## config.mk

```make
export PLATFORM = ihp-sg13g2
export DESIGN_NAME = spike_tx_flat
export DESIGN_NICKNAME = d
export VERILOG_FILES = /design/src/rtl/spike_tx_if.sv /design/src/rtl/spike_tx.sv /design/src/flat_wrapper.sv
export SDC_FILE = /design/constraint.sdc
export NUM_CORES = 1
export LEC_CHECK = 0
export BUFFER_PORTS_ARGS = -buffer_cell sg13g2_buf_2
export CAP_MARGIN = 20
export CORE_UTILIZATION = 40
export CTS_CLUSTER_DIAMETER = 60
export DETAILED_ROUTE_END_ITERATION = 8
export GPL_TIMING_DRIVEN = 0
export PLACE_DENSITY_LB_ADDON = 0.3
export SETUP_SLACK_MARGIN = 0.05
export SKIP_LAST_GASP = 1
export SYNTH_ARGS = -nofsm -noshare
export SYNTH_HDL_FRONTEND = slang
export SYNTH_SLANG_ARGS = --single-unit
```

## constraint.sdc

```tcl
create_clock -name clk_i -period 3 [get_ports clk_i]
set_input_delay 0.3 -clock clk_i [delete_from_list [all_inputs] [get_ports clk_i]]
set_output_delay 0.3 -clock clk_i [all_outputs]
set_load 0.01 [all_outputs]
```

## src/rtl/spike_tx_if.sv

```systemverilog
// Write-side FIFO port and 4-phase bundled-data token port of spike_tx.
// slave is the transmitter's view; master is the host/neuron side.
interface spike_tx_if #(
    parameter int unsigned data_bits = 4
);
    logic [data_bits-1:0] wr_data;
    logic                 wr_valid;
    logic                 wr_ready;
    logic [data_bits-1:0] data_out;
    logic                 req_out;
    logic                 ack_in;

    modport slave (
        input  wr_data, wr_valid, ack_in,
        output wr_ready, data_out, req_out
    );

    modport master (
        output wr_data, wr_valid, ack_in,
        input  wr_ready, data_out, req_out
    );
endinterface

```

## src/rtl/spike_tx.sv

```systemverilog
// Clocked initiator of return-to-zero tokens for the neuron handshake:
// buffers host words in a small FIFO and sends each one as one token.
module spike_tx #(
    parameter int unsigned data_bits    = 4,
    parameter int unsigned fifo_depth   = 4,
    parameter int unsigned setup_cycles = 1,
    parameter int unsigned sync_stages  = 2
) (
    input  logic          clk_i,
    input  logic          rst_i,
    spike_tx_if.slave     tx,
    output logic          busy_o,
    output logic [15:0]   sent_count_o
);
    localparam int unsigned AW = $clog2(fifo_depth);
    localparam int unsigned CW = AW + 1;

    typedef enum logic [1:0] {
        IDLE,
        SETUP,
        REQ_HI,
        REQ_LO
    } state_e;

    state_e                   state_q, state_d;
    logic [3:0]               cnt_q, cnt_d;
    logic                     req_q, req_d;
    logic [data_bits-1:0]     dout_q, dout_d;
    logic [15:0]              sent_q, sent_d;
    logic                     busy_q, busy_d;
    logic [AW-1:0]            wr_ptr_q, wr_ptr_d;
    logic [AW-1:0]            rd_ptr_q, rd_ptr_d;
    logic [CW-1:0]            occ_q, occ_d;
    logic [sync_stages-1:0]   sync_q, sync_d;
    logic [data_bits-1:0]     mem [fifo_depth];

    logic                     ack_s;
    logic                     wr_ready;
    logic                     push;
    logic                     pop;

    assign ack_s    = sync_q[sync_stages-1];
    assign wr_ready = (occ_q < CW'(fifo_depth));
    assign push     = tx.wr_valid && wr_ready;

    always_comb begin
        state_d  = state_q;
        cnt_d    = cnt_q;
        req_d    = req_q;
        dout_d   = dout_q;
        sent_d   = sent_q;
        wr_ptr_d = wr_ptr_q;
        rd_ptr_d = rd_ptr_q;
        occ_d    = occ_q;
        pop      = 1'b0;
        sync_d   = {sync_q[sync_stages-2:0], tx.ack_in};
        busy_d   = (occ_q != '0) || (state_q != IDLE);

        case (state_q)
            IDLE: begin
                // ack_s low guard also holds off a new token after a
                // reset that interrupted a handshake.
                if (occ_q != '0 && !ack_s) begin
                    pop    = 1'b1;
                    dout_d = mem[rd_ptr_q];
                    if (setup_cycles == 0) begin
                        req_d   = 1'b1;
                        state_d = REQ_HI;
                    end else begin
                        cnt_d   = 4'(setup_cycles);
                        state_d = SETUP;
                    end
                end
            end
            SETUP: begin
                cnt_d = cnt_q - 4'd1;
                if (cnt_q == 4'd1) begin
                    req_d   = 1'b1;
                    state_d = REQ_HI;
                end
            end
            REQ_HI: begin
                if (ack_s) begin
                    req_d   = 1'b0;
                    state_d = REQ_LO;
                end
            end
            REQ_LO: begin
                if (!ack_s) begin
                    sent_d  = sent_q + 16'd1;
                    state_d = IDLE;
                end
            end
            default: state_d = IDLE;
        endcase

        if (push) wr_ptr_d = wr_ptr_q + AW'(1);
        if (pop)  rd_ptr_d = rd_ptr_q + AW'(1);
        case ({push, pop})
            2'b10:   occ_d = occ_q + CW'(1);
            2'b01:   occ_d = occ_q - CW'(1);
            default: occ_d = occ_q;
        endcase
    end

    always_ff @(posedge clk_i) begin
        if (rst_i) begin
            state_q  <= IDLE;
            cnt_q    <= '0;
            req_q    <= 1'b0;
            dout_q   <= '0;
            sent_q   <= '0;
            busy_q   <= 1'b0;
            wr_ptr_q <= '0;
            rd_ptr_q <= '0;
            occ_q    <= '0;
            sync_q   <= '0;
        end else begin
            state_q  <= state_d;
            cnt_q    <= cnt_d;
            req_q    <= req_d;
            dout_q   <= dout_d;
            sent_q   <= sent_d;
            busy_q   <= busy_d;
            wr_ptr_q <= wr_ptr_d;
            rd_ptr_q <= rd_ptr_d;
            occ_q    <= occ_d;
            sync_q   <= sync_d;
        end
    end

    always_ff @(posedge clk_i) begin
        if (push) mem[wr_ptr_q] <= tx.wr_data;
    end

    assign tx.wr_ready   = wr_ready;
    assign tx.data_out   = dout_q;
    assign tx.req_out    = req_q;
    assign busy_o        = busy_q;
    assign sent_count_o  = sent_q;
endmodule

```

## src/flat_wrapper.sv

```systemverilog
// flat-port wrapper written by rule: the top's interface ports become plain ports
module spike_tx_flat 
#(
    parameter int unsigned data_bits    = 4,
    parameter int unsigned fifo_depth   = 4,
    parameter int unsigned setup_cycles = 1,
    parameter int unsigned sync_stages  = 2
)
  (clk_i, rst_i, busy_o, sent_count_o, tx_wr_data, tx_wr_valid, tx_ack_in, tx_wr_ready, tx_data_out, tx_req_out);
  spike_tx_if #(.data_bits(data_bits)) tx_i ();
  input  logic clk_i;
  input  logic rst_i;
  output logic busy_o;
  output logic [15:0] sent_count_o;
  input wire logic [$bits(tx_i.wr_data)-1:0] tx_wr_data;
  input wire logic [$bits(tx_i.wr_valid)-1:0] tx_wr_valid;
  input wire logic [$bits(tx_i.ack_in)-1:0] tx_ack_in;
  output wire logic [$bits(tx_i.wr_ready)-1:0] tx_wr_ready;
  output wire logic [$bits(tx_i.data_out)-1:0] tx_data_out;
  output wire logic [$bits(tx_i.req_out)-1:0] tx_req_out;
  assign tx_i.wr_data = tx_wr_data;
  assign tx_i.wr_valid = tx_wr_valid;
  assign tx_i.ack_in = tx_ack_in;
  assign tx_wr_ready = tx_i.wr_ready;
  assign tx_data_out = tx_i.data_out;
  assign tx_req_out = tx_i.req_out;
  spike_tx #(.data_bits(data_bits), .fifo_depth(fifo_depth), .setup_cycles(setup_cycles), .sync_stages(sync_stages)) u_core (.clk_i(clk_i), .rst_i(rst_i), .tx(tx_i), .busy_o(busy_o), .sent_count_o(sent_count_o));
endmodule
```

Word-level counts from Yosys, hierarchy flattened

Memory sizes are Yosys's and may differ from the RTL's. A register that Yosys moved wholly into a read port is not among the register bits.
Index checks and enable logic that the tools add are counted.

Memory bits (writable): 16
Register bits: 33
Bits of input ports: 8
Output and inout bits: 23
Memories kept: 1

Memories:

| name       | depth | width | read ports | clocked after Yosys merged registers in | write ports | RTL line       | source |
|---|---|---|---|---|---|---|---|
| u_core.mem | 4     | 4     | 1          | 1                                       | 1           | spike_tx.sv:35 | `logic [data_bits-1:0] mem [fifo_depth];` |

Add/subtract/negate cells: 6
Equal/unequal tests: 10
Multiplexer cells: 15
Reductions and logical operators: 15
Magnitude comparators: 1
Bitwise operators: 1

Operators by type and width:

| kind                                                                | number |
|---|---|
| 16-bit by 1-bit adder with 16-bit output (second input constant)    | 1 |
| 2-bit two-way mux                                                   | 4 |
| 2-bit one-hot mux with 4 select lines                               | 1 |
| 4-bit one-hot mux with 2 select lines                               | 1 |
| 2-bit nonzero test                                                  | 4 |
| 2-bit == test (second input constant)                               | 3 |
| 1-bit two-way mux                                                   | 6 |
| 2-bit by 1-bit != test with 1-bit output (second input constant)    | 3 |
| 3-bit one-hot mux with 2 select lines                               | 1 |
| 2-bit AND reduction                                                 | 3 |
| 2-bit by 1-bit adder with 2-bit output (second input constant)      | 2 |
| 2-bit by 1-bit == test with 1-bit output (second input constant)    | 2 |
| 4-bit by 1-bit == test with 1-bit output (second input constant)    | 1 |
| 4-bit two-way mux                                                   | 1 |
| 4-bit AND reduction                                                 | 1 |
| 4-bit by 1-bit subtractor with 4-bit output (second input constant) | 1 |
| 3-bit by 1-bit adder with 3-bit output (second input constant)      | 1 |
| 3-bit less-than comparator (second input constant)                  | 1 |
| 3-bit AND reduction                                                 | 1 |
| 3-bit nonzero test                                                  | 1 |
| 3-bit by 1-bit subtractor with 3-bit output (second input constant) | 1 |
| 1-bit logical AND                                                   | 2 |
| 2-bit logical NOT                                                   | 1 |
| 2-bit != test (second input constant)                               | 1 |
| other kinds (4)                                                     | 4 |

Logic depth before layout (Yosys ltp)

Gate-level depths: netlist of run 1.

Depth in word-level cells: 6
Gate-level depth with buffers: 6

Worst setup path before layout of run 1

Ideal clock, no wire load.

Path kind: reg2reg
From: reg u_core.state_q[1]
To: reg u_core.sent_q[15], in the netlist u_core.sent_count_o[15]
Data arrival time: 0.993 ns
Setup time: 0.122 ns
Clock period less this slack: 1.114 ns
Path slack: 1.886 ns
Stages on the path, launching flop included: 6
Required time: 2.878 ns
Path through: dfrbpq_1 buf_16 nor2b_2 nand4_1 nor4_1 mux2_1

Longest elaborated chain between the ends: 2

Ends and longest elaborated chain:

| item                                 | RTL line        | source |
|---|---|---|
| start, declared                      | spike_tx.sv:25  | `state_e state_q, state_d;` |
| start signal, assigned               | spike_tx.sv:119 | `state_q <= state_d;` |
| 2-bit == test                        | spike_tx.sv:59  | `case (state_q)` |
| 2-bit AND reduction (no source line) | --              |  |
| end signal, assigned                 | spike_tx.sv:123 | `sent_q <= sent_d;` |
| end, declared                        | spike_tx.sv:29  | `logic [15:0] sent_q, sent_d;` |

Every way passes these cells.
A chain may end at the register's enable or synchronous reset.

Final worst setup path of run 1

From: reg u_core.state_q[0]
To: reg u_core.sent_q[8], in the netlist u_core.sent_count_o[8]

The elaborated chain is that of the path after synthesis.

==> metrics.md, run 1 <==
| Metric | Value |
|---|---|
| Switch Pwr | `0.3708 mW` |
| Largest net degree at the start of global routing | `9` |
| Flop pwr share | `66.1%` |
| Worst-margin pin slew | `0.3941 ns` |
| Clk sinks | `53` |
| Total negative slack | `0 ns` |
| Fillers | `647` |
| Antenna Nets Post-Route | `0` |
| Die Width | `143.0 µm` |
| RD Place Congestion | `0.4532` |
| Internal | `1.457 mW` |
| Pre-antenna DRT Iters | `4` |
| CP Launch Type | `register` |
| Post-layout util | `48.42%` |
| Well Taps | `0` |
| GRT overflow | `0` |
| Vias | `1850` |
| Initial antenna violation count | `0` |
| Final worst path period share | `46.68%` |
| Ys Warns | `1` |
| Worst-path maximum fanout | `8` |
| Share of post-route cells with drive strength above 1 | `13.57%` |
| Vias per cell | `5.457` |
| First-pass GRT wire length | `11.74 mm` |
| # placed instances | `327` |
| Non-Filler Instances | `339` |
| Io pins | `31` |
| Post-route cell area | `5510 µm²` |
| Wire length on Metal2 | `4.033 mm` |
| Final setup fails | `0` |
| MaxCap Viol Count | `0` |
| Gr usage total | `5.123%` |
| H-tree levels | `3` |
| Clock buffer count from CTS | `9` |
| Max frequency | `714.1 MHz` |
| R2R Path Start | `u_core.state_q[0]$_SDFFE_PP0P_` |
| DRC errors left | `0` |
| Run status | `finished, final reports clean` |
| Syn-to-layout area delta | `18.17%` |
| Port Buffers | `30` |
| Critical path endpoint category | `register` |
| Post-CTS Hold Fix Bufs | `0` |
| Ys flop type | `dfrbpq_1` |
| Nets | `346` |
| Initial DRC count | `97` |
| Metal4 wire len | `50 µm` |
| FP Rows | `28` |
| CTS tree | `built` |
| Routed WL | `7.383 mm` |
| RSZ-0062 raised after global routing | `false` |
| PwrDens | `331.7 nW/µm²` |
| Synth Register Bits | `53` |
| Ant diodes | `0` |
| Chip Height | `143.0 µm` |
| Worst EP arrival | `1.51 ns` |
| Initial Util | `40.98%` |
| DR WL Metal3 | `3.291 mm` |
| Worst Hold Class | `input port to register` |
| Syn Std Cell Area | `4663 µm²` |
| Hold path startpoint | `tx_ack_in` |
| DIE AREA | `20440 µm²` |
| Critical Path RT | `3.11 ns` |
| Gate Count Post-Synth | `238` |
| Minimum clock period | `1.400 ns` |
| Cts repair resizes | `0` |
| DR WL/cell | `21.78 µm` |
| Postcts setup bufs | `0` |
| Synth Area per Inst | `19.59 µm²` |
| Clk pin slew, worst setup/hold paths | `0.05 ns` |
| Worst Clk Skew | `0.003415 ns` |
| Final hold violations | `0` |
| Number of global-route vias before repair | `1876` |
| Pleak | `391.8 nW` |
| Simple-gate share of the synthesized area | `18.79%` |
| Switching Share | `20.29%` |
| XOR/XNOR share of the synthesized area | `3.424%` |
| Multi-input gate area | `1885 µm²` |
| Multiplexer area fraction after synthesis | `11.05%` |
| Critical path class | `register to register` |
| Worst slew margin | `84.28%` |
| Yosys cell types | `35` |
| Reg area | `2596 µm²` |
| Root buf cell | `buf_4` |
| Core ar. | `11380 µm²` |
| Design Power | `1.828 mW` |
| Max Buffers Root-to-Sink | `2` |
| Critical Path Start | `u_core.state_q[0]$_SDFFE_PP0P_` |
| Comb pwr share | `19.3%` |
| Max-slew violation count | `0` |
| Max-fanout violation count | `0` |
| Placed cell area | `5363 µm²` |
| Largest family of logic cells by synthesized area | `simple AND/OR/NAND/NOR gates` |
| HPWL Detailed | `5.554 mm` |
| Clock power frac | `14.6%` |
| Max IR drop VDD | `1726 µV` |
| Sequential element share of the synthesized area | `55.68%` |
| Worst-Skew Late Latency | `0.23 ns` |
| Post-synthesis compound-gate area fraction | `7.158%` |
## registers in the layout, summed over array words and instances, names as in the netlist
signal and count:
u_core.tx.req_out 1, u_core.occ_q 3, u_core.sync_q 2, u_core.tx.data_out 4
u_core.busy_o 1, u_core.sent_count_o 16, u_core.state_q 2, u_core.wr_ptr_q 2
u_core.rd_ptr_q 2, u_core.mem 16, u_core.cnt_q 4
## layout by cell type, fill, tap and decap left out, types with 2 or more instances in the layout
cell type / count
mux2_1: 20
nor3_1: 8
nand2_1: 19
or4_1: 3
nand4_1: 4
and3_1: 2
nor2_1: 21
a22oi_1: 2
mux4_1: 4
a21oi_1: 18
xor2_1: 2
and2_1: 2
nor4_1: 4
nand3_1: 7
buf_2: 31
nor2b_1: 9
or3_1: 4
buf_4: 9
nand2b_1: 4
a21o_1: 2
buf_1: 12
tiehi: 53
dfrbpq_1: 53
o21ai_1: 12
xnor2_1: 9
inv_1: 14
nand3b_1: 2
## metal layers
metal	track usage, %	part of all wire, %
Metal2	12.70	55
Metal3	8.282	45
Metal4	0	0.68
Metal5	0	0.11
## layout make-up
type                       count  share of cell area [%]
inverter                      11                   1.087
multi-input combinational    165                   34.21
tie                           53                   6.981
buffer                         8                   2.074
clock buffer                   9                   2.371
timing repair buffer          37                   5.861
sequential                    53                   47.12
clock inverter                 3                  0.2963
## path summary, 6_finish.rpt
check	depth (start not counted)	slack, ns	end
worst max register to register	8	1.60	u_core.sent_count_o[8]$_SDFFE_PP0P_
worst min register to register	1	0.27	u_core.sync_q[1]$_SDFF_PP0_
worst min-delay path	2	0.21	u_core.sync_q[0]$_SDFF_PP0_
worst max-delay path	8	1.60	u_core.sent_count_o[8]$_SDFFE_PP0P_
## cell families (layout without fill, tap and decap cells)
kind of cell    after synthesis  count (layout)
simple gates                 95              95
flops                        53              53
compound gates               35              35
mux                          24              24
buf+inv                      19              68
xor+xnor                     11              11
other cells                   1              53
## worst max-delay path, cell delays in order (launching register included)
cell and delay, ns:
dfrbpq_1 0.19, buf_8 0.07, buf_1 0.15, nand2b_2 0.13, or4_1 0.24, buf_2 0.10
buf_1 0.15, or3_1 0.17, a21oi_1 0.07
## Yosys cell counts, types with 5 or more instances
cell	count	share of area [%]
nor3_1	8	1.6
nand3_1	7	1.4
buf_1	5	0.78
nand2_1	19	3.0
inv_1	11	1.3
nor2b_1	9	1.8
dfrbpq_1	53	56
a21oi_1	18	3.5
xnor2_1	9	2.8
mux2_1	20	7.8
o21ai_1	12	2.3
nor2_1	21	3.3
## power by group through the flow
stage | combinational [mW] | sequential, mW | clock (mW)
3_5_place_dp | 0.354 | 1.22 | 0
6_report | 0.353 | 1.21 | 0.267
3_3_place_gp | 0.347 | 1.22 | 0
4_1_cts | 0.357 | 1.21 | 0.276
2_1_floorplan | 0.274 | 1.21 | 0
5_1_grt | 0.396 | 1.22 | 0.300
## per-stage QoR
step | worst slack [ns] | hold slack (ns)
after global routing | 1.472 | 0.1869
after floorplan | 1.886 | 0.2464
after global placement | 1.672 | 0.2486
after CTS | 1.580 | 0.2028
after detailed placement | 1.603 | 0.2495
final | 1.600 | 0.2114
(Power assumes the default switching activity.)
==> run 2: changes to the inputs <==
==> constraint.sdc (replaced) <==
create_clock -name clk_i -period 1.4 [get_ports clk_i]
set_input_delay 0.14 -clock clk_i [delete_from_list [all_inputs] [get_ports clk_i]]
set_output_delay 0.14 -clock clk_i [all_outputs]
set_load 0.01 [all_outputs]
==> run 2 against run 1 <==
- global-route usage barely moved
- largest power group unchanged
- first-iteration DRC count increased by 19%
- flip-flop and latch count did not move
- critical endpoint unchanged
- via count is 0.16% higher
- critical path depth stayed put
==> metrics.md, run 2 (synthesis results as in run 1) <==
| Metric | Value |
|---|---|
| Clock power frac | `14.5% (was 14.6%)` |
| Worst Hold Class | `input port to register (unchanged)` |
| Routed WL | `7.451 mm (was 7.383 mm)` |
| Worst EP arrival | `1.37 ns (was 1.51 ns)` |
| Critical Path RT | `1.51 ns (was 3.11 ns)` |
| Post-CTS Hold Fix Bufs | `0 (unchanged)` |
| Initial Util | `40.98% (unchanged)` |
| Clk sinks | `53 (unchanged)` |
| # placed instances | `327 (unchanged)` |
| Antenna Nets Post-Route | `0 (unchanged)` |
| Worst-path maximum fanout | `8 (unchanged)` |
| H-tree levels | `3 (unchanged)` |
| Max-fanout violation count | `0 (unchanged)` |
| RD Place Congestion | `0.4532 (unchanged)` |
| Non-Filler Instances | `344 (was 339)` |
| Critical path endpoint category | `register (unchanged)` |
| Core ar. | `11380 µm² (unchanged)` |
| GRT overflow | `0 (unchanged)` |
| Flop pwr share | `65.5% (was 66.1%)` |
| Final worst path period share | `90.45% (was 46.68%)` |
| FP Rows | `28 (unchanged)` |
| HPWL Detailed | `5.554 mm (unchanged)` |
| Worst slew margin | `83.69% (was 84.28%)` |
| Die Width | `143.0 µm (unchanged)` |
| Largest net degree at the start of global routing | `9 (unchanged)` |
| Initial antenna violation count | `0 (unchanged)` |
| Share of post-route cells with drive strength above 1 | `15.41% (was 13.57%)` |
| Chip Height | `143.0 µm (unchanged)` |
| Total negative slack | `0 ns (unchanged)` |
| Nets | `351 (was 346)` |
| Reg area | `2596 µm² (unchanged)` |
| Syn-to-layout area delta | `19.53% (was 18.17%)` |
| Multi-input gate area | `1905 µm² (was 1885 µm²)` |
| Gr usage total | `5.128% (was 5.123%)` |
| CP Launch Type | `register (unchanged)` |
| Vias | `1853 (was 1850)` |
| Max Buffers Root-to-Sink | `2 (unchanged)` |
| Metal4 wire len | `26 µm (was 50 µm)` |
| Run status | `finished, final reports clean (unchanged)` |
| Worst setup margin | `0.1336 ns (was 1.600 ns)` |
| Most frequent cells in the layout | `dfrbpq_1, tiehi, buf_2, nor2_1, mux2_1 (unchanged)` |
| Switching Share | `20.47% (was 20.29%)` |
| DRC errors left | `0 (unchanged)` |
| Worst-Skew Late Latency | `0.23 ns (about the same)` |
| Max frequency | `789.7 MHz (was 714.1 MHz)` |
| Minimum clock period | `1.266 ns (was 1.400 ns)` |
| Port Buffers | `30 (unchanged)` |
| Fillers | `650 (was 647)` |
| Ant diodes | `0 (unchanged)` |
| Clock buffer count from CTS | `9 (unchanged)` |
| Max IR drop VDD | `3695 µV (was 1726 µV)` |
| RSZ-0062 raised after global routing | `false (unchanged)` |
| Number of global-route vias before repair | `1876 (unchanged)` |
| Well Taps | `0 (unchanged)` |
| Worst-margin pin slew | `0.4091 ns (was 0.3941 ns)` |
| Critical path class | `register to register (unchanged)` |
| Wire length on Metal2 | `4.066 mm (was 4.033 mm)` |
| Io pins | `31 (unchanged)` |
| DIE AREA | `20440 µm² (unchanged)` |
| Max-slew violation count | `0 (unchanged)` |
| DR WL/cell | `21.66 µm (was 21.78 µm)` |
| CTS tree | `built (unchanged)` |
| Min Hold Slack | `0.05190 ns (was 0.2114 ns)` |
| Setup WS pre-CTS | `0.002920 ns (was 1.603 ns)` |
| Initial DRC count | `115 (was 97)` |
| Final setup fails | `0 (unchanged)` |
| Internal | `3.143 mW (was 1.457 mW)` |
| Comb pwr share | `20.0% (was 19.3%)` |
| Final hold violations | `0 (unchanged)` |
| MaxCap Viol Count | `0 (unchanged)` |
| PwrDens | `709.0 nW/µm² (was 331.7 nW/µm²)` |
| DR WL Metal3 | `3.358 mm (was 3.291 mm)` |
| First-pass GRT wire length | `11.76 mm (was 11.74 mm)` |
| Vias per cell | `5.387 (was 5.457)` |
| Switch Pwr | `0.8088 mW (was 0.3708 mW)` |
| Root buf cell | `buf_4 (unchanged)` |
| R2R setup slack | `0.13 ns (was 1.60 ns)` |
| Clk pin slew, worst setup/hold paths | `0.05 ns (about the same)` |
| Pleak | `387.3 nW (was 391.8 nW)` |
| Pre-antenna DRT Iters | `4 (unchanged)` |
| Worst Clk Skew | `0.003873 ns (was 0.003415 ns)` |
-- run 2: per-layer routing --
| layer | share of wire [%] | vias up | track usage [%] |
|---|---|---|---|
| Metal1 | - | 1034 | - |
| Metal2 | 55 | 809 | 12.77 |
| Metal3 | 45 | 10 | 8.247 |
| Metal4 | 0.35 | 0 | 0 |
| Metal5 | 0 | - | 0 |
-- run 2: final timing paths --
kind,cells past startpoint,endpoint,startpoint
min reg2reg,1,u_core.sync_q[1]$_SDFF_PP0_,u_core.sync_q[0]$_SDFF_PP0_
max,8,u_core.sent_count_o[8]$_SDFFE_PP0P_,u_core.state_q[0]$_SDFFE_PP0P_
min,2,u_core.sync_q[0]$_SDFF_PP0_,tx_ack_in
max reg2reg,8,u_core.sent_count_o[8]$_SDFFE_PP0P_,u_core.state_q[0]$_SDFFE_PP0P_
-- run 2: per-stage QoR --
step	power (mW)	instance area (µm²)	util [%]
floorplan	3.182	5040	-
global placement	3.357	5313	46.68
detailed placement	3.380	5363	47.13
CTS	3.948	5521	48.52
global route	4.136	5574	48.98
finish	3.952	5574	48.98
-- run 2: repair_timing --
action / CTS / global route
pin swaps: 1 / 0
gates resized for setup: 1 / 5
endpoints found under the setup margin: 6 / 16
setup buffers: 1 / 4
-- run 2: layout make-up --
cell class | count | share of cell area (%)
sequential | 53 | 46.58
multi-input combinational | 165 | 34.18
tie | 53 | 6.901
timing repair buffer | 42 | 6.576
clock buffer | 9 | 2.344
buffer | 8 | 2.051
inverter | 11 | 1.074
clock inverter | 3 | 0.2930
-- run 2: critical path, stage by stage, from the launching register on --
cell and delay (ns):
dfrbpq_1 0.19, buf_8 0.07, buf_2 0.11, nand2b_2 0.09, or4_1 0.23, buf_2 0.10
buf_2 0.12, or3_1 0.16, a21oi_1 0.07
-- run 2: power by group through the flow --
stage,clock (mW),combinational [mW],sequential (mW)
final,0.574,0.789,2.59
after global routing,0.642,0.879,2.61
after CTS,0.590,0.767,2.59
after detailed placement,0,0.759,2.62
after global placement,0,0.744,2.61
after floorplan,0,0.588,2.59
==> run 3: changes to the inputs <==
--- a/config.mk
+++ b/config.mk
@@ -6,12 +6,13 @@
 export NUM_CORES = 1
 export LEC_CHECK = 0
 export BUFFER_PORTS_ARGS = -buffer_cell sg13g2_buf_2
-export CAP_MARGIN = 20
 export CORE_UTILIZATION = 40
 export CTS_CLUSTER_DIAMETER = 60
 export DETAILED_ROUTE_END_ITERATION = 8
 export GPL_TIMING_DRIVEN = 0
+export HOLD_SLACK_MARGIN = 0.02
 export PLACE_DENSITY_LB_ADDON = 0.3
+export RECOVER_POWER = 100
 export SETUP_SLACK_MARGIN = 0.05
 export SKIP_LAST_GASP = 1
 export SYNTH_ARGS = -nofsm -noshare
==> run 3 against run 2 <==
- largest power group unchanged
- clock power barely moved
- combinational power fell by 1%
- wire length fell by 0.35%
- final area fell by 0.85%
- utilization fell by 0.41 points
- setup slack got worse by 0.017 ns
- final cell count did not move
- register-to-register slack got worse by 0.02 ns
- maximum frequency fell by 1.3%
- critical endpoint unchanged
- sequential power barely moved
- non-clock buffer count did not move
- first-iteration DRC count rose by 2.6%
==> metrics.md, run 3 (synthesis results as in run 1) <==
| Metric | Value |
|---|---|
| Switching Share | `20.47% (about the same)` |
| MaxCap Viol Count | `0 (unchanged)` |
| Number of global-route vias before repair | `1876 (unchanged)` |
| Run status | `finished, final reports clean (unchanged)` |
| Min Hold Slack | `0.05399 ns (was 0.05190 ns)` |
| Worst EP arrival | `1.39 ns (was 1.37 ns)` |
| Worst-Skew Late Latency | `0.23 ns (about the same)` |
| Share of post-route cells with drive strength above 1 | `7.849% (was 15.41%)` |
| Fillers | `661 (was 650)` |
| RSZ-0062 raised after global routing | `false (unchanged)` |
| First-pass GRT wire length | `11.76 mm (unchanged)` |
| GRT overflow | `0 (unchanged)` |
| Io pins | `31 (unchanged)` |
| Most frequent CP cell | `buf_2 (unchanged)` |
| Ant diodes | `0 (unchanged)` |
| Initial Util | `40.98% (unchanged)` |
| Post-CTS Hold Fix Bufs | `0 (unchanged)` |
| Initial DRC count | `118 (was 115)` |
| Clk sinks | `53 (unchanged)` |
| Critical path endpoint category | `register (unchanged)` |
| Worst-path maximum fanout | `8 (unchanged)` |
| Initial antenna violation count | `0 (unchanged)` |
| HPWL Detailed | `5.554 mm (unchanged)` |
| Largest stage delay, worst path | `0.23 ns (about the same)` |
| Core ar. | `11380 µm² (unchanged)` |
| Total negative slack | `0 ns (unchanged)` |
| R2R Path Start | `u_core.state_q[0]$_SDFFE_PP0P_ (unchanged)` |
| Vias | `1855 (was 1853)` |
| Switch Pwr | `0.8062 mW (was 0.8088 mW)` |
| CP delay by family, top | `simple AND/OR/NAND/NOR gates (unchanged)` |
| Max IR drop VDD | `3677 µV (was 3695 µV)` |
| Most frequent cells in the layout | `dfrbpq_1, tiehi, buf_1, nor2_1, mux2_1 (was dfrbpq_1, tiehi, buf_2, nor2_1, mux2_1)` |
| Max Buffers Root-to-Sink | `2 (unchanged)` |
| Placed cell area | `5363 µm² (unchanged)` |
| Pre-antenna DRT Iters | `4 (unchanged)` |
| Metal4 wire len | `43 µm (was 26 µm)` |
| Pleak | `386.7 nW (was 387.3 nW)` |
| Gr usage total | `5.128% (unchanged)` |
| Final worst path period share | `91.66% (was 90.45%)` |
| Critical Path RT | `1.50 ns (was 1.51 ns)` |
| Clk pin slew, worst setup/hold paths | `0.05 ns (about the same)` |
| Hold Crit Depth | `2 (unchanged)` |
| Chip Height | `143.0 µm (unchanged)` |
| Reg-to-reg critical path endpoint | `u_core.sent_count_o[8]$_SDFFE_PP0P_ (unchanged)` |
| Max-slew violation count | `0 (unchanged)` |
| Vias per cell | `5.392 (was 5.387)` |
| Comb pwr share | `19.8% (was 20.0%)` |
| DR WL/cell | `21.58 µm (was 21.66 µm)` |
| Final setup fails | `0 (unchanged)` |
| Flop pwr share | `65.7% (was 65.5%)` |
| Minimum clock period | `1.283 ns (was 1.266 ns)` |
| Root buf cell | `buf_4 (unchanged)` |
| Die Width | `143.0 µm (unchanged)` |
| Worst path slowest cell | `or4_1 (unchanged)` |
| Worst Hold Path EP | `u_core.sync_q[0]$_SDFF_PP0_ (unchanged)` |
| CTS tree | `built (unchanged)` |
| Worst-margin pin slew | `0.4091 ns (unchanged)` |
| CP Launch Type | `register (unchanged)` |
| Routed WL | `7.425 mm (was 7.451 mm)` |
| Nets | `351 (unchanged)` |
| Port Buffers | `30 (unchanged)` |
| Antenna Nets Post-Route | `0 (unchanged)` |
| Worst r2r path cells | `8 (unchanged)` |
| Setup WS pre-CTS | `0.002920 ns (unchanged)` |
| R2R setup slack | `0.12 ns (was 0.13 ns)` |
| Well Taps | `0 (unchanged)` |
| Critical path class | `register to register (unchanged)` |
| Worst Path Buf+Inv | `4 (unchanged)` |
| Max frequency | `779.3 MHz (was 789.7 MHz)` |
| Post-route cell area | `5527 µm² (was 5574 µm²)` |
| H-tree levels | `3 (unchanged)` |
| FP Rows | `28 (unchanged)` |
| DIE AREA | `20440 µm² (unchanged)` |
| Worst Hold Class | `input port to register (unchanged)` |
| Worst setup margin | `0.1168 ns (was 0.1336 ns)` |
| Clock power frac | `14.5% (about the same)` |
| DRC errors left | `0 (unchanged)` |
| Hold path startpoint | `tx_ack_in (unchanged)` |
| Largest net degree at the start of global routing | `9 (unchanged)` |
| RD Place Congestion | `0.4532 (unchanged)` |
| DR WL Metal3 | `3.354 mm (was 3.358 mm)` |
| Worst Clk Skew | `0.003331 ns (was 0.003873 ns)` |
| Syn-to-layout area delta | `18.52% (was 19.53%)` |
| Final hold violations | `0 (unchanged)` |
| Internal | `3.132 mW (was 3.143 mW)` |
| PwrDens | `712.7 nW/µm² (was 709.0 nW/µm²)` |
| Worst path cell trace | `buf_8 -> buf_2 -> nand2b_2 -> or4_1 -> buf_1 -> buf_2 -> or3_1 -> a21oi_1 (was buf_8 -> buf_2 -> nand2b_2 -> or4_1 -> buf_2 -> buf_2 -> or3_1 -> a21oi_1)` |
| Max-fanout violation count | `0 (unchanged)` |
| Worst slew margin | `83.69% (unchanged)` |
| Clock buffer count from CTS | `9 (unchanged)` |
| Wire length on Metal2 | `4.027 mm (was 4.066 mm)` |
## run 3: cell types whose count changed in the layout (fill, tap and decap cells not counted)
cell,previous run,this run
buf_2,35,9
buf_1,13,39
## run 3: timing repair
item,in CTS,in global routing
resized for setup,1,5
cloned,0,0
setup buffers,1,4
pin swaps,1,0
hold endpoints to repair,0,0
endpoints found under the setup margin,6,16
## run 3: worst reg2reg max path, stage delays in order (launching register included)
cell      delay, ns
dfrbpq_1       0.19
buf_8          0.07
buf_2          0.11
nand2b_2       0.09
or4_1          0.23
buf_1          0.10
buf_2          0.13
or3_1          0.16
a21oi_1        0.07
## run 3: cell type report
cell class | instances | area [µm²] | area share (%)
Multi-Input combinational cell | 165 | 1905 | 34.47
Sequential cell | 53 | 2596 | 46.98
Tie cell | 53 | 384.7 | 6.960
Inverter | 11 | 59.88 | 1.083
Timing Repair Buffer | 42 | 321.1 | 5.811
Clock buffer | 9 | 130.6 | 2.364
Buffer | 8 | 112.5 | 2.035
Clock inverter | 3 | 16.33 | 0.2955
## run 3: per-layer routing
metal | GRT usage (%) | part of all wire (%) | vias up
Metal5 | 0 | 0 | -
Metal4 | 0 | 0.58 | 0
Metal3 | 8.247 | 45 | 8
Metal2 | 12.77 | 54 | 813
Metal1 | - | - | 1034
## run 3: how the worst max path moves through the flow
stage | start | to | depth (start not counted)
final | u_core.state_q[0]$_SDFFE_PP0P_ | u_core.sent_count_o[8]$_SDFFE_PP0P_ | 8
after global routing | u_core.state_q[0]$_SDFFE_PP0P_ | u_core.sent_count_o[8]$_SDFFE_PP0P_ | 8
after CTS | u_core.state_q[0]$_SDFFE_PP0P_ | u_core.sent_count_o[8]$_SDFFE_PP0P_ | 8
after detailed placement | u_core.state_q[0]$_SDFFE_PP0P_ | u_core.sent_count_o[8]$_SDFFE_PP0P_ | 8
after global placement | u_core.state_q[1]$_SDFFE_PP0P_ | u_core.sent_count_o[15]$_SDFFE_PP0P_ | 5
after floorplan | u_core.state_q[1]$_SDFFE_PP0P_ | u_core.sent_count_o[15]$_SDFFE_PP0P_ | 5
## run 3: power by group through the flow
stage	Clock [mW]	Combinational (mW)	Sequential, mW
global placement	0	0.744	2.61
global route	0.642	0.870	2.61
finish	0.571	0.779	2.59
floorplan	0	0.588	2.59
detailed placement	0	0.759	2.62
CTS	0.590	0.767	2.59
## run 3: stage by stage
stage               power [mW]  util, %  instances
global placement         3.357    46.68        320
detailed placement       3.380    47.13        327
finish                   3.939    48.57        344
CTS                      3.948    48.52        340
global route             4.127    48.57        344
floorplan                3.182        -        290
